**src/rtl/display_grant_arbiter_if.sv**
```systemverilog
// Request/grant bundle between the two display requesters (IE01, IE02) and the
// seven-segment display arbiter.
interface display_grant_arbiter_if;
    logic req1;
    logic req2;
    logic priorsel;
    logic gnt1;
    logic gnt2;
    logic displaysel;
    logic busy;
    logic preempt;

    modport master (
        output req1,
        output req2,
        output priorsel,
        input  gnt1,
        input  gnt2,
        input  displaysel,
        input  busy,
        input  preempt
    );

    modport slave (
        input  req1,
        input  req2,
        input  priorsel,
        output gnt1,
        output gnt2,
        output displaysel,
        output busy,
        output preempt
    );
endinterface

```
**src/rtl/display_grant_arbiter.sv**
```systemverilog
// Grants the seven-segment display to IE01 or IE02 with minimum/maximum hold
// times and a one-cycle blank between owners. All outputs are registered.
module display_grant_arbiter #(
    parameter int unsigned MINHOLD = 4,
    parameter int unsigned MAXHOLD = 16,
    parameter int unsigned CNTW    = 8
) (
    input logic                     clk,
    input logic                     rst,
    display_grant_arbiter_if.slave  arb
);

    localparam logic [1:0] IDLE = 2'd0;
    localparam logic [1:0] GNT1 = 2'd1;
    localparam logic [1:0] GNT2 = 2'd2;
    localparam logic [1:0] GAP  = 2'd3;

    localparam logic OWNER_IE01 = 1'b0;
    localparam logic OWNER_IE02 = 1'b1;

    localparam logic [CNTW-1:0] MIN_C = CNTW'(MINHOLD);
    localparam logic [CNTW-1:0] MAX_C = CNTW'(MAXHOLD);
    localparam logic [CNTW-1:0] ONE_C = CNTW'(1);

    logic [1:0]      state_q,   state_d;
    logic [CNTW-1:0] cnt_q,     cnt_d;
    logic            gnt1_q,    gnt1_d;
    logic            gnt2_q,    gnt2_d;
    logic            dsel_q,    dsel_d;
    logic            busy_q,    busy_d;
    logic            preempt_q, preempt_d;
    logic            last_q,    last_d;

    logic take1;
    logic take2;
    logic own_req;
    logic opp_req;
    logic norm_rel;
    logic pre_rel;

    always_comb begin
        // NOTE: every combinational output gets a default first so that no path
        // through the case leaves it unassigned and infers a latch.
        state_d   = state_q;
        cnt_d     = cnt_q;
        gnt1_d    = gnt1_q;
        gnt2_d    = gnt2_q;
        dsel_d    = dsel_q;
        last_d    = last_q;
        preempt_d = 1'b0;
        take1     = 1'b0;
        take2     = 1'b0;
        own_req   = (state_q == GNT2) ? arb.req2 : arb.req1;
        opp_req   = (state_q == GNT2) ? arb.req1 : arb.req2;
        norm_rel  = !own_req && (cnt_q >= MIN_C);
        pre_rel   = opp_req && (cnt_q >= MAX_C);

        case (state_q)
            IDLE: begin
                if (arb.req1 && (!arb.req2 || !arb.priorsel)) begin
                    take1 = 1'b1;
                end else if (arb.req2) begin
                    take2 = 1'b1;
                end
            end

            GNT1, GNT2: begin
                if (norm_rel || pre_rel) begin
                    state_d   = GAP;
                    cnt_d     = '0;
                    gnt1_d    = 1'b0;
                    gnt2_d    = 1'b0;
                    last_d    = (state_q == GNT2) ? OWNER_IE02 : OWNER_IE01;
                    // A simultaneous normal release masks the preemption flag.
                    preempt_d = pre_rel && !norm_rel;
                end else if (cnt_q != MAX_C) begin
                    cnt_d = cnt_q + ONE_C;
                end
            end

            default: begin
                // GAP: round robin when both wait; priorsel plays no part here.
                if (arb.req1 && arb.req2) begin
                    take1 = (last_q == OWNER_IE02);
                    take2 = (last_q == OWNER_IE01);
                end else if (arb.req1) begin
                    take1 = 1'b1;
                end else if (arb.req2) begin
                    take2 = 1'b1;
                end else begin
                    state_d = IDLE;
                end
            end
        endcase

        if (take1) begin
            state_d = GNT1;
            cnt_d   = ONE_C;
            gnt1_d  = 1'b1;
            gnt2_d  = 1'b0;
            dsel_d  = 1'b0;
        end else if (take2) begin
            state_d = GNT2;
            cnt_d   = ONE_C;
            gnt1_d  = 1'b0;
            gnt2_d  = 1'b1;
            dsel_d  = 1'b1;
        end

        busy_d = gnt1_d | gnt2_d;
    end

    // NOTE: sequential state uses non-blocking assignments so every register
    // samples the pre-edge values, independent of statement order.
    always_ff @(posedge clk or posedge rst) begin
        if (rst) begin
            state_q   <= IDLE;
            cnt_q     <= '0;
            gnt1_q    <= 1'b0;
            gnt2_q    <= 1'b0;
            dsel_q    <= 1'b0;
            busy_q    <= 1'b0;
            preempt_q <= 1'b0;
            last_q    <= OWNER_IE01;
        end else begin
            state_q   <= state_d;
            cnt_q     <= cnt_d;
            gnt1_q    <= gnt1_d;
            gnt2_q    <= gnt2_d;
            dsel_q    <= dsel_d;
            busy_q    <= busy_d;
            preempt_q <= preempt_d;
            last_q    <= last_d;
        end
    end

    assign arb.gnt1       = gnt1_q;
    assign arb.gnt2       = gnt2_q;
    assign arb.displaysel = dsel_q;
    assign arb.busy       = busy_q;
    assign arb.preempt    = preempt_q;

endmodule

```
**src/flat_wrapper.sv**
```systemverilog
// flat-port wrapper written by rule: the top's interface ports become plain ports
module display_grant_arbiter_flat 
#(
    parameter int unsigned MINHOLD = 4,
    parameter int unsigned MAXHOLD = 16,
    parameter int unsigned CNTW    = 8
)
  (clk, rst, arb_req1, arb_req2, arb_priorsel, arb_gnt1, arb_gnt2, arb_displaysel, arb_busy, arb_preempt);
  display_grant_arbiter_if arb_i ();
  input logic clk;
  input logic rst;
  input wire logic [$bits(arb_i.req1)-1:0] arb_req1;
  input wire logic [$bits(arb_i.req2)-1:0] arb_req2;
  input wire logic [$bits(arb_i.priorsel)-1:0] arb_priorsel;
  output wire logic [$bits(arb_i.gnt1)-1:0] arb_gnt1;
  output wire logic [$bits(arb_i.gnt2)-1:0] arb_gnt2;
  output wire logic [$bits(arb_i.displaysel)-1:0] arb_displaysel;
  output wire logic [$bits(arb_i.busy)-1:0] arb_busy;
  output wire logic [$bits(arb_i.preempt)-1:0] arb_preempt;
  assign arb_i.req1 = arb_req1;
  assign arb_i.req2 = arb_req2;
  assign arb_i.priorsel = arb_priorsel;
  assign arb_gnt1 = arb_i.gnt1;
  assign arb_gnt2 = arb_i.gnt2;
  assign arb_displaysel = arb_i.displaysel;
  assign arb_busy = arb_i.busy;
  assign arb_preempt = arb_i.preempt;
  display_grant_arbiter #(.MINHOLD(MINHOLD), .MAXHOLD(MAXHOLD), .CNTW(CNTW)) u_core (.clk(clk), .rst(rst), .arb(arb_i));
endmodule
```
**config.mk**
```make
export PLATFORM = ihp-sg13g2
export DESIGN_NAME = display_grant_arbiter_flat
export DESIGN_NICKNAME = d
export VERILOG_FILES = /design/src/rtl/display_grant_arbiter_if.sv /design/src/rtl/display_grant_arbiter.sv /design/src/flat_wrapper.sv
export SDC_FILE = /design/constraint.sdc
export NUM_CORES = 1
export LEC_CHECK = 0
export BUFFER_PORTS_ARGS = -buffer_cell sg13g2_buf_2
export CORE_AREA = 18 18 81 84
export CTS_CLUSTER_SIZE = 4
export DETAILED_ROUTE_END_ITERATION = 16
export DIE_AREA = 0 0 99 102
export PLACE_DENSITY = 0.8
export SKIP_CTS_REPAIR_TIMING = 1
export SLEW_MARGIN = 5
export SYNTH_ARGS = -nofsm -noshare
export SYNTH_HDL_FRONTEND = slang
export SYNTH_SLANG_ARGS = --single-unit
export TNS_END_PERCENT = 20
```
**constraint.sdc**
```tcl
create_clock -name clk -period 1.2 [get_ports clk]
set_input_delay 0.24 -clock clk [delete_from_list [all_inputs] [get_ports clk]]
set_output_delay 0.24 -clock clk [all_outputs]
set_load 0.02 [all_outputs]
```
After elaboration in Yosys (flattened, before gate mapping) --
Cells that the tools add are included.
Storage, ports and cells: flip-flop bits (word level) 16, output and inout bits 5, word-level logic and storage cells 76, bits of input ports 5
Operators by class: equal/unequal tests 8, $lt $le $gt $ge 2, add/subtract/negate cells 1, muxes and demuxes 36, reductions and logical operators 19, bitwise gates (word level) 2
Operators with widths (number):
- 8-bit 2-to-1 mux | 5
- 1-bit 2-to-1 mux | 22
- 2-bit 2-to-1 mux | 6
- 4-bit by 1-bit inequality test with 1-bit output, second input constant | 3
- 8-bit by 1-bit adder with 8-bit output, second input constant | 1
- 8-bit by 3-bit greater-or-equal comparator with 1-bit output, second input constant | 1
- 8-bit by 5-bit greater-or-equal comparator with 1-bit output, second input constant | 1
- 8-bit by 5-bit inequality test with 1-bit output, second input constant | 1
- 1-bit logical AND | 5
- 5-bit AND reduction | 1
- 1-bit logical NOT | 4
- 4-bit by 2-bit inequality test with 1-bit output, second input constant | 1
- 1-bit case mux with 2 select lines | 2
- 2-bit case mux with 2 select lines | 1
- 2-bit AND reduction | 2
- 4-bit nonzero test | 1
- 3-bit by 1-bit inequality test with 1-bit output, second input constant | 1
- 3-bit nonzero test | 1
- 2-bit by 1-bit == test with 1-bit output, second input constant | 1
- 2-bit == test, second input constant | 1
- 2-bit logical NOT | 1
- 1-bit logical OR | 2
- 2-bit nonzero test | 1
- 2-bit OR reduction | 1
- other kinds (2) | 2

Depth between registers and ports, before layout --
depth in word-level cells 10, depth in mapped cells 7, depth with buffers taken out 5

Least setup slack after synthesis --
No wires, ideal clock.
path type register -> register, from register u_core.state_q[1], to register u_core.cnt_q[0], path buffers 2, data required time 1.077 ns, library setup time 0.123 ns, data arrival time 1.028 ns, path slack 0.049 ns, clock period less this slack 1.151 ns, stages on the path, launching flop included 7, cells stage by stage dfrbpq_1 buf_16 xor2_1 nand4_1 a221oi_1 buf_4 mux2_2
On the way: cells in the longest elaborated chain, start to end 9, elaborated cells between the ends (all ways) 19, those cells by class 2 x eq/ne; 8 x mux; 9 x reduce/logical
Ends and longest elaborated chain:
- start, declared | line display_grant_arbiter.sv:25 | logic [1:0] state_q, state_d;
- start signal, assigned | line display_grant_arbiter.sv:126 | state_q <= state_d;
- 2-bit == test | line display_grant_arbiter.sv:53, display_grant_arbiter.sv:54, display_grant_arbiter.sv:58
- 1-bit 2-to-1 mux | line display_grant_arbiter.sv:53 | own_req = (state_q == GNT2) ? arb.req2 : arb.req1;
- 1-bit logical NOT | line display_grant_arbiter.sv:55 | norm_rel = !own_req && (cnt_q >= MIN_C);
- 1-bit logical AND | line display_grant_arbiter.sv:55
- 1-bit logical OR | line display_grant_arbiter.sv:68 | if (norm_rel || pre_rel) begin
- 8-bit 2-to-1 mux | line display_grant_arbiter.sv:68
- 8-bit 2-to-1 mux | line display_grant_arbiter.sv:58 | case (state_q)
- 8-bit 2-to-1 mux | line display_grant_arbiter.sv:102 | end else if (take2) begin
- 8-bit 2-to-1 mux | line display_grant_arbiter.sv:96 | if (take1) begin
- end signal, assigned | line display_grant_arbiter.sv:127 | cnt_q <= cnt_d;
- end, declared | line display_grant_arbiter.sv:26 | logic [CNTW-1:0] cnt_q, cnt_d;
Parallel ways exist; a longest one is shown, timed or not. The select of a mux whose other input is x is not followed. A chain may end at the register's enable or synchronous reset.

Worst setup path in the final report --
from register u_core.cnt_q[6], to register u_core.cnt_q[5]
On the way: cells in the longest elaborated chain, start to end 7, elaborated cells between the ends (all ways) 12, those cells by class 2 x order compare; 1 x eq/ne; 4 x mux; 5 x reduce/logical
Ends and longest elaborated chain (line):
- 8-bit by 3-bit greater-or-equal comparator with 1-bit output or 8-bit by 5-bit greater-or-equal comparator with 1-bit output (tied branches) | display_grant_arbiter.sv:55, display_grant_arbiter.sv:56
- 1-bit logical AND, on equally long branches | display_grant_arbiter.sv:55, display_grant_arbiter.sv:56
- 1-bit logical OR | display_grant_arbiter.sv:68
- 8-bit 2-to-1 mux | display_grant_arbiter.sv:68
- 8-bit 2-to-1 mux | display_grant_arbiter.sv:58
- 8-bit 2-to-1 mux | display_grant_arbiter.sv:102
- 8-bit 2-to-1 mux | display_grant_arbiter.sv:96
Parallel ways exist; a longest one is shown, timed or not. The select of a mux whose other input is x is not followed.

==> impl_metrics.tcl <==
set metrics [dict create \
    total_power_mw 2.24 \
    comb_power_share_pct 45.8 \
    p_sw_share_pct 33.4 \
    syn_inst 136 \
    synth-xor-area-share_pct 0.716 \
    max_slew.worst_pin.slew_ps 290 \
    ctsRootBufferMaster "buf_2" \
    synth-compound-area-share_pct 15.0 \
    clock_latency_ps 180 \
    powerDensity_nw_per_um2 949 \
    tapCellCount 0 \
    hpwl_microns 3190 \
    crit_arrival_ps 1280 \
    grt_pass1_wl_microns 6640 \
    clkTransAtPathRegs_ps 40 \
    place.gp.congestion 0.476 \
    viasPerCell 6.55 \
    grt_remaining_overflow 0 \
    postLayoutCoreUtil_pct 59.0 \
    grt_pass1_vias 1109 \
    violations "setup timing" \
    setup_ws_ps -17.5 \
    fmax_mhz 821 \
    die_width_microns 99 \
    first_pass_iters 4 \
    drcViolationCount 0 \
    fin_cells 180 \
    syn_nets 141 \
    tns_ps -56.5 \
    multi_input_area_sq_um 1100 \
    rsz0062_at_grt "true" \
    setup_viol 6 \
    maxCapViolations 0 \
    maxSlewHeadroom_pct 88.4 \
    die_h_microns 102 \
    p_leak_nw 116 \
    clockBufferDepth 2 \
    p_clk_share_pct 8.2 \
    most-common-layout-cells "33 x buf_1, 19 x buf_2, 15 x nand2_1, 11 x dfrbpq_1, 10 x a21oi_1" \
    cts-buffers-inserted 5 \
    grt_usage_pct 5.94 \
    required_ps 1260 \
    core_sq_um 4010 \
    power.net_switching_mw 0.750 \
    netlist.area_leader.share_pct 38.7 \
    synth_seq_cells 16 \
    cp_max_fo 6 \
    synth_comb_area_leader "simple AND/OR/NAND/NOR gates" \
    placed_area_sq_um 2240 \
    p_int_mw 1.49 \
    ys_types 29 \
    routedWlPerCell_microns 22.5 \
    syn_avg_cell_area_sq_um 14.9 \
    finalNetCount 187 \
    worst_setup_path_start_kind "register" \
    status "finished with violations" \
    hold_violations 0 \
    seq_area_frac_synth_pct 38.7 \
    hold_class "input pin to asynchronous set/reset pin" \
    htree_levels 2 \
    wirelength_microns 4050 \
    power_frac_seq_pct 46.0 \
    synth_area_leaders "dfrbpq_1 39%, nand2_1 5.4%, a221oi_1 5.0%, a21oi_1 4.5%, nand2b_1 3.6%" \
    syn_to_final_growth_pct 16.7 \
    vias 1179 \
    floorplan.initialDensity_pct 50.5 \
    dieArea_sq_um 10100 \
    dp.cells 170 \
    ir_drop_mv 8.13 \
    slew_viol_final 0 \
    ios 10 \
    fin_crit_sh_pct 101 \
    postRouteAntennaNets 0 \
    critPathCaptureType "register" \
    place_ws_ps -57.2 \
    antenna_found_initial 0 \
    synth_top_area_cell "dfrbpq_1" \
    cts.sinks 16 \
    fin_skew_ps 1.88 \
    drive_gt1_share_pct 18.3 \
    cts_tree "done" \
    fin_crit_ps 1220 \
    rows 17 \
    n_antenna_cell 0 \
    final_common_cell "buf_1" \
    synth-main-ff-cell "dfrbpq_1" \
    port_buffers 9 \
    fill_cells 222 \
    whs_ps 287 \
    synthesis.area_sq_um 2030 \
    yosys.area_share.simple_pct 33.9 \
    drt_iter0_drc 58 \
    synth.area.mux_share_pct 3.76 \
    crit_type "register to register" \
    yosysWarningCount 1 \
    grt_max_degree 9 \
    regArea_sq_um 793 \
    drv_fanout 0 \
    finalInstanceArea_sq_um 2360 \
]
[registers in the layout (all words and copies together), names as in the netlist]
signal and flops:
u_core.arb.displaysel 1, u_core.arb.gnt2 1, u_core.arb.busy 1, u_core.arb.preempt 1, u_core.last_q 1, u_core.cnt_q 8, u_core.state_q 2, u_core.arb.gnt1 1
[area by class of cell]
cell class,instances,share of cell area (%)
repair buffers,48,16.1
flip-flops and latches,16,33.5
inverters,7,1.69
clock buffers,5,1.92
multi-input cells,104,46.7
[cell usage after synthesis (all sizes together), types with 4 or more instances]
library cell  instances
buf                   9
or4                   4
or3                   5
a221oi                7
a21oi                11
nor4                  4
o21ai                 6
or2                   4
nand2                15
nand4                 5
dfrbpq               16
and2                  5
nand2b                8
nor2                  7
a22oi                 4
inv                   7
mux2                  4
nand3                 6
[final timing paths]
path | from | endpoint | slack [ps] | cells after the start
min in group clk | u_core.arb.displaysel$_DFFE_PP0P_ | u_core.arb.displaysel$_DFFE_PP0P_ | 310 | 2
hold reg to reg | u_core.arb.displaysel$_DFFE_PP0P_ | u_core.arb.displaysel$_DFFE_PP0P_ | 310 | 2
max in group asynchronous | rst | u_core.arb.preempt$_DFF_PP0_ | 630 | 3
setup / recovery | u_core.cnt_q[6]$_DFFE_PP0P_ | u_core.cnt_q[5]$_DFFE_PP0P_ | -20 | 5
setup reg to reg | u_core.cnt_q[6]$_DFFE_PP0P_ | u_core.cnt_q[5]$_DFFE_PP0P_ | -20 | 5
hold / removal | rst | u_core.cnt_q[7]$_DFFE_PP0P_ | 290 | 2
[power groups by stage]
stage	logic, mW	clock network, mW	registers (mW)
6_report	1.03	0.184	1.03
5_1_grt	1.14	0.211	1.04
4_1_cts	0.982	0.192	1.03
3_5_place_dp	0.984	0	1.03
3_3_place_gp	0.931	0	1.03
2_1_floorplan	0.683	0	1.07
[routing by layer]
| metal | track usage, % | wire, microns | vias to the layer above | part of all wire [%] |
|---|---|---|---|---|
| Metal1 | - | - | 596 | - |
| Metal3 | 8.47 | 1530 | 50 | 38 |
| Metal5 | 0 | 0 | - | 0 |
| Metal4 | 0.329 | 252 | 0 | 6.2 |
| Metal2 | 15.7 | 2260 | 533 | 56 |
[critical path, stage by stage (launching register included)]
cell      delay [ps]
dfrbpq_2         210
or4_1            260
a221oi_1         240
or3_1            200
nand4_1          120
nand3_1           70
[logic make-up after synthesis]
| group | count (synthesis) |
|---|---|
| compound gates | 28 |
| simple gates | 71 |
| xor+xnor | 1 |
| mux | 4 |
| flops | 16 |
| buf+inv | 16 |
(Power assumes the default switching activity.)
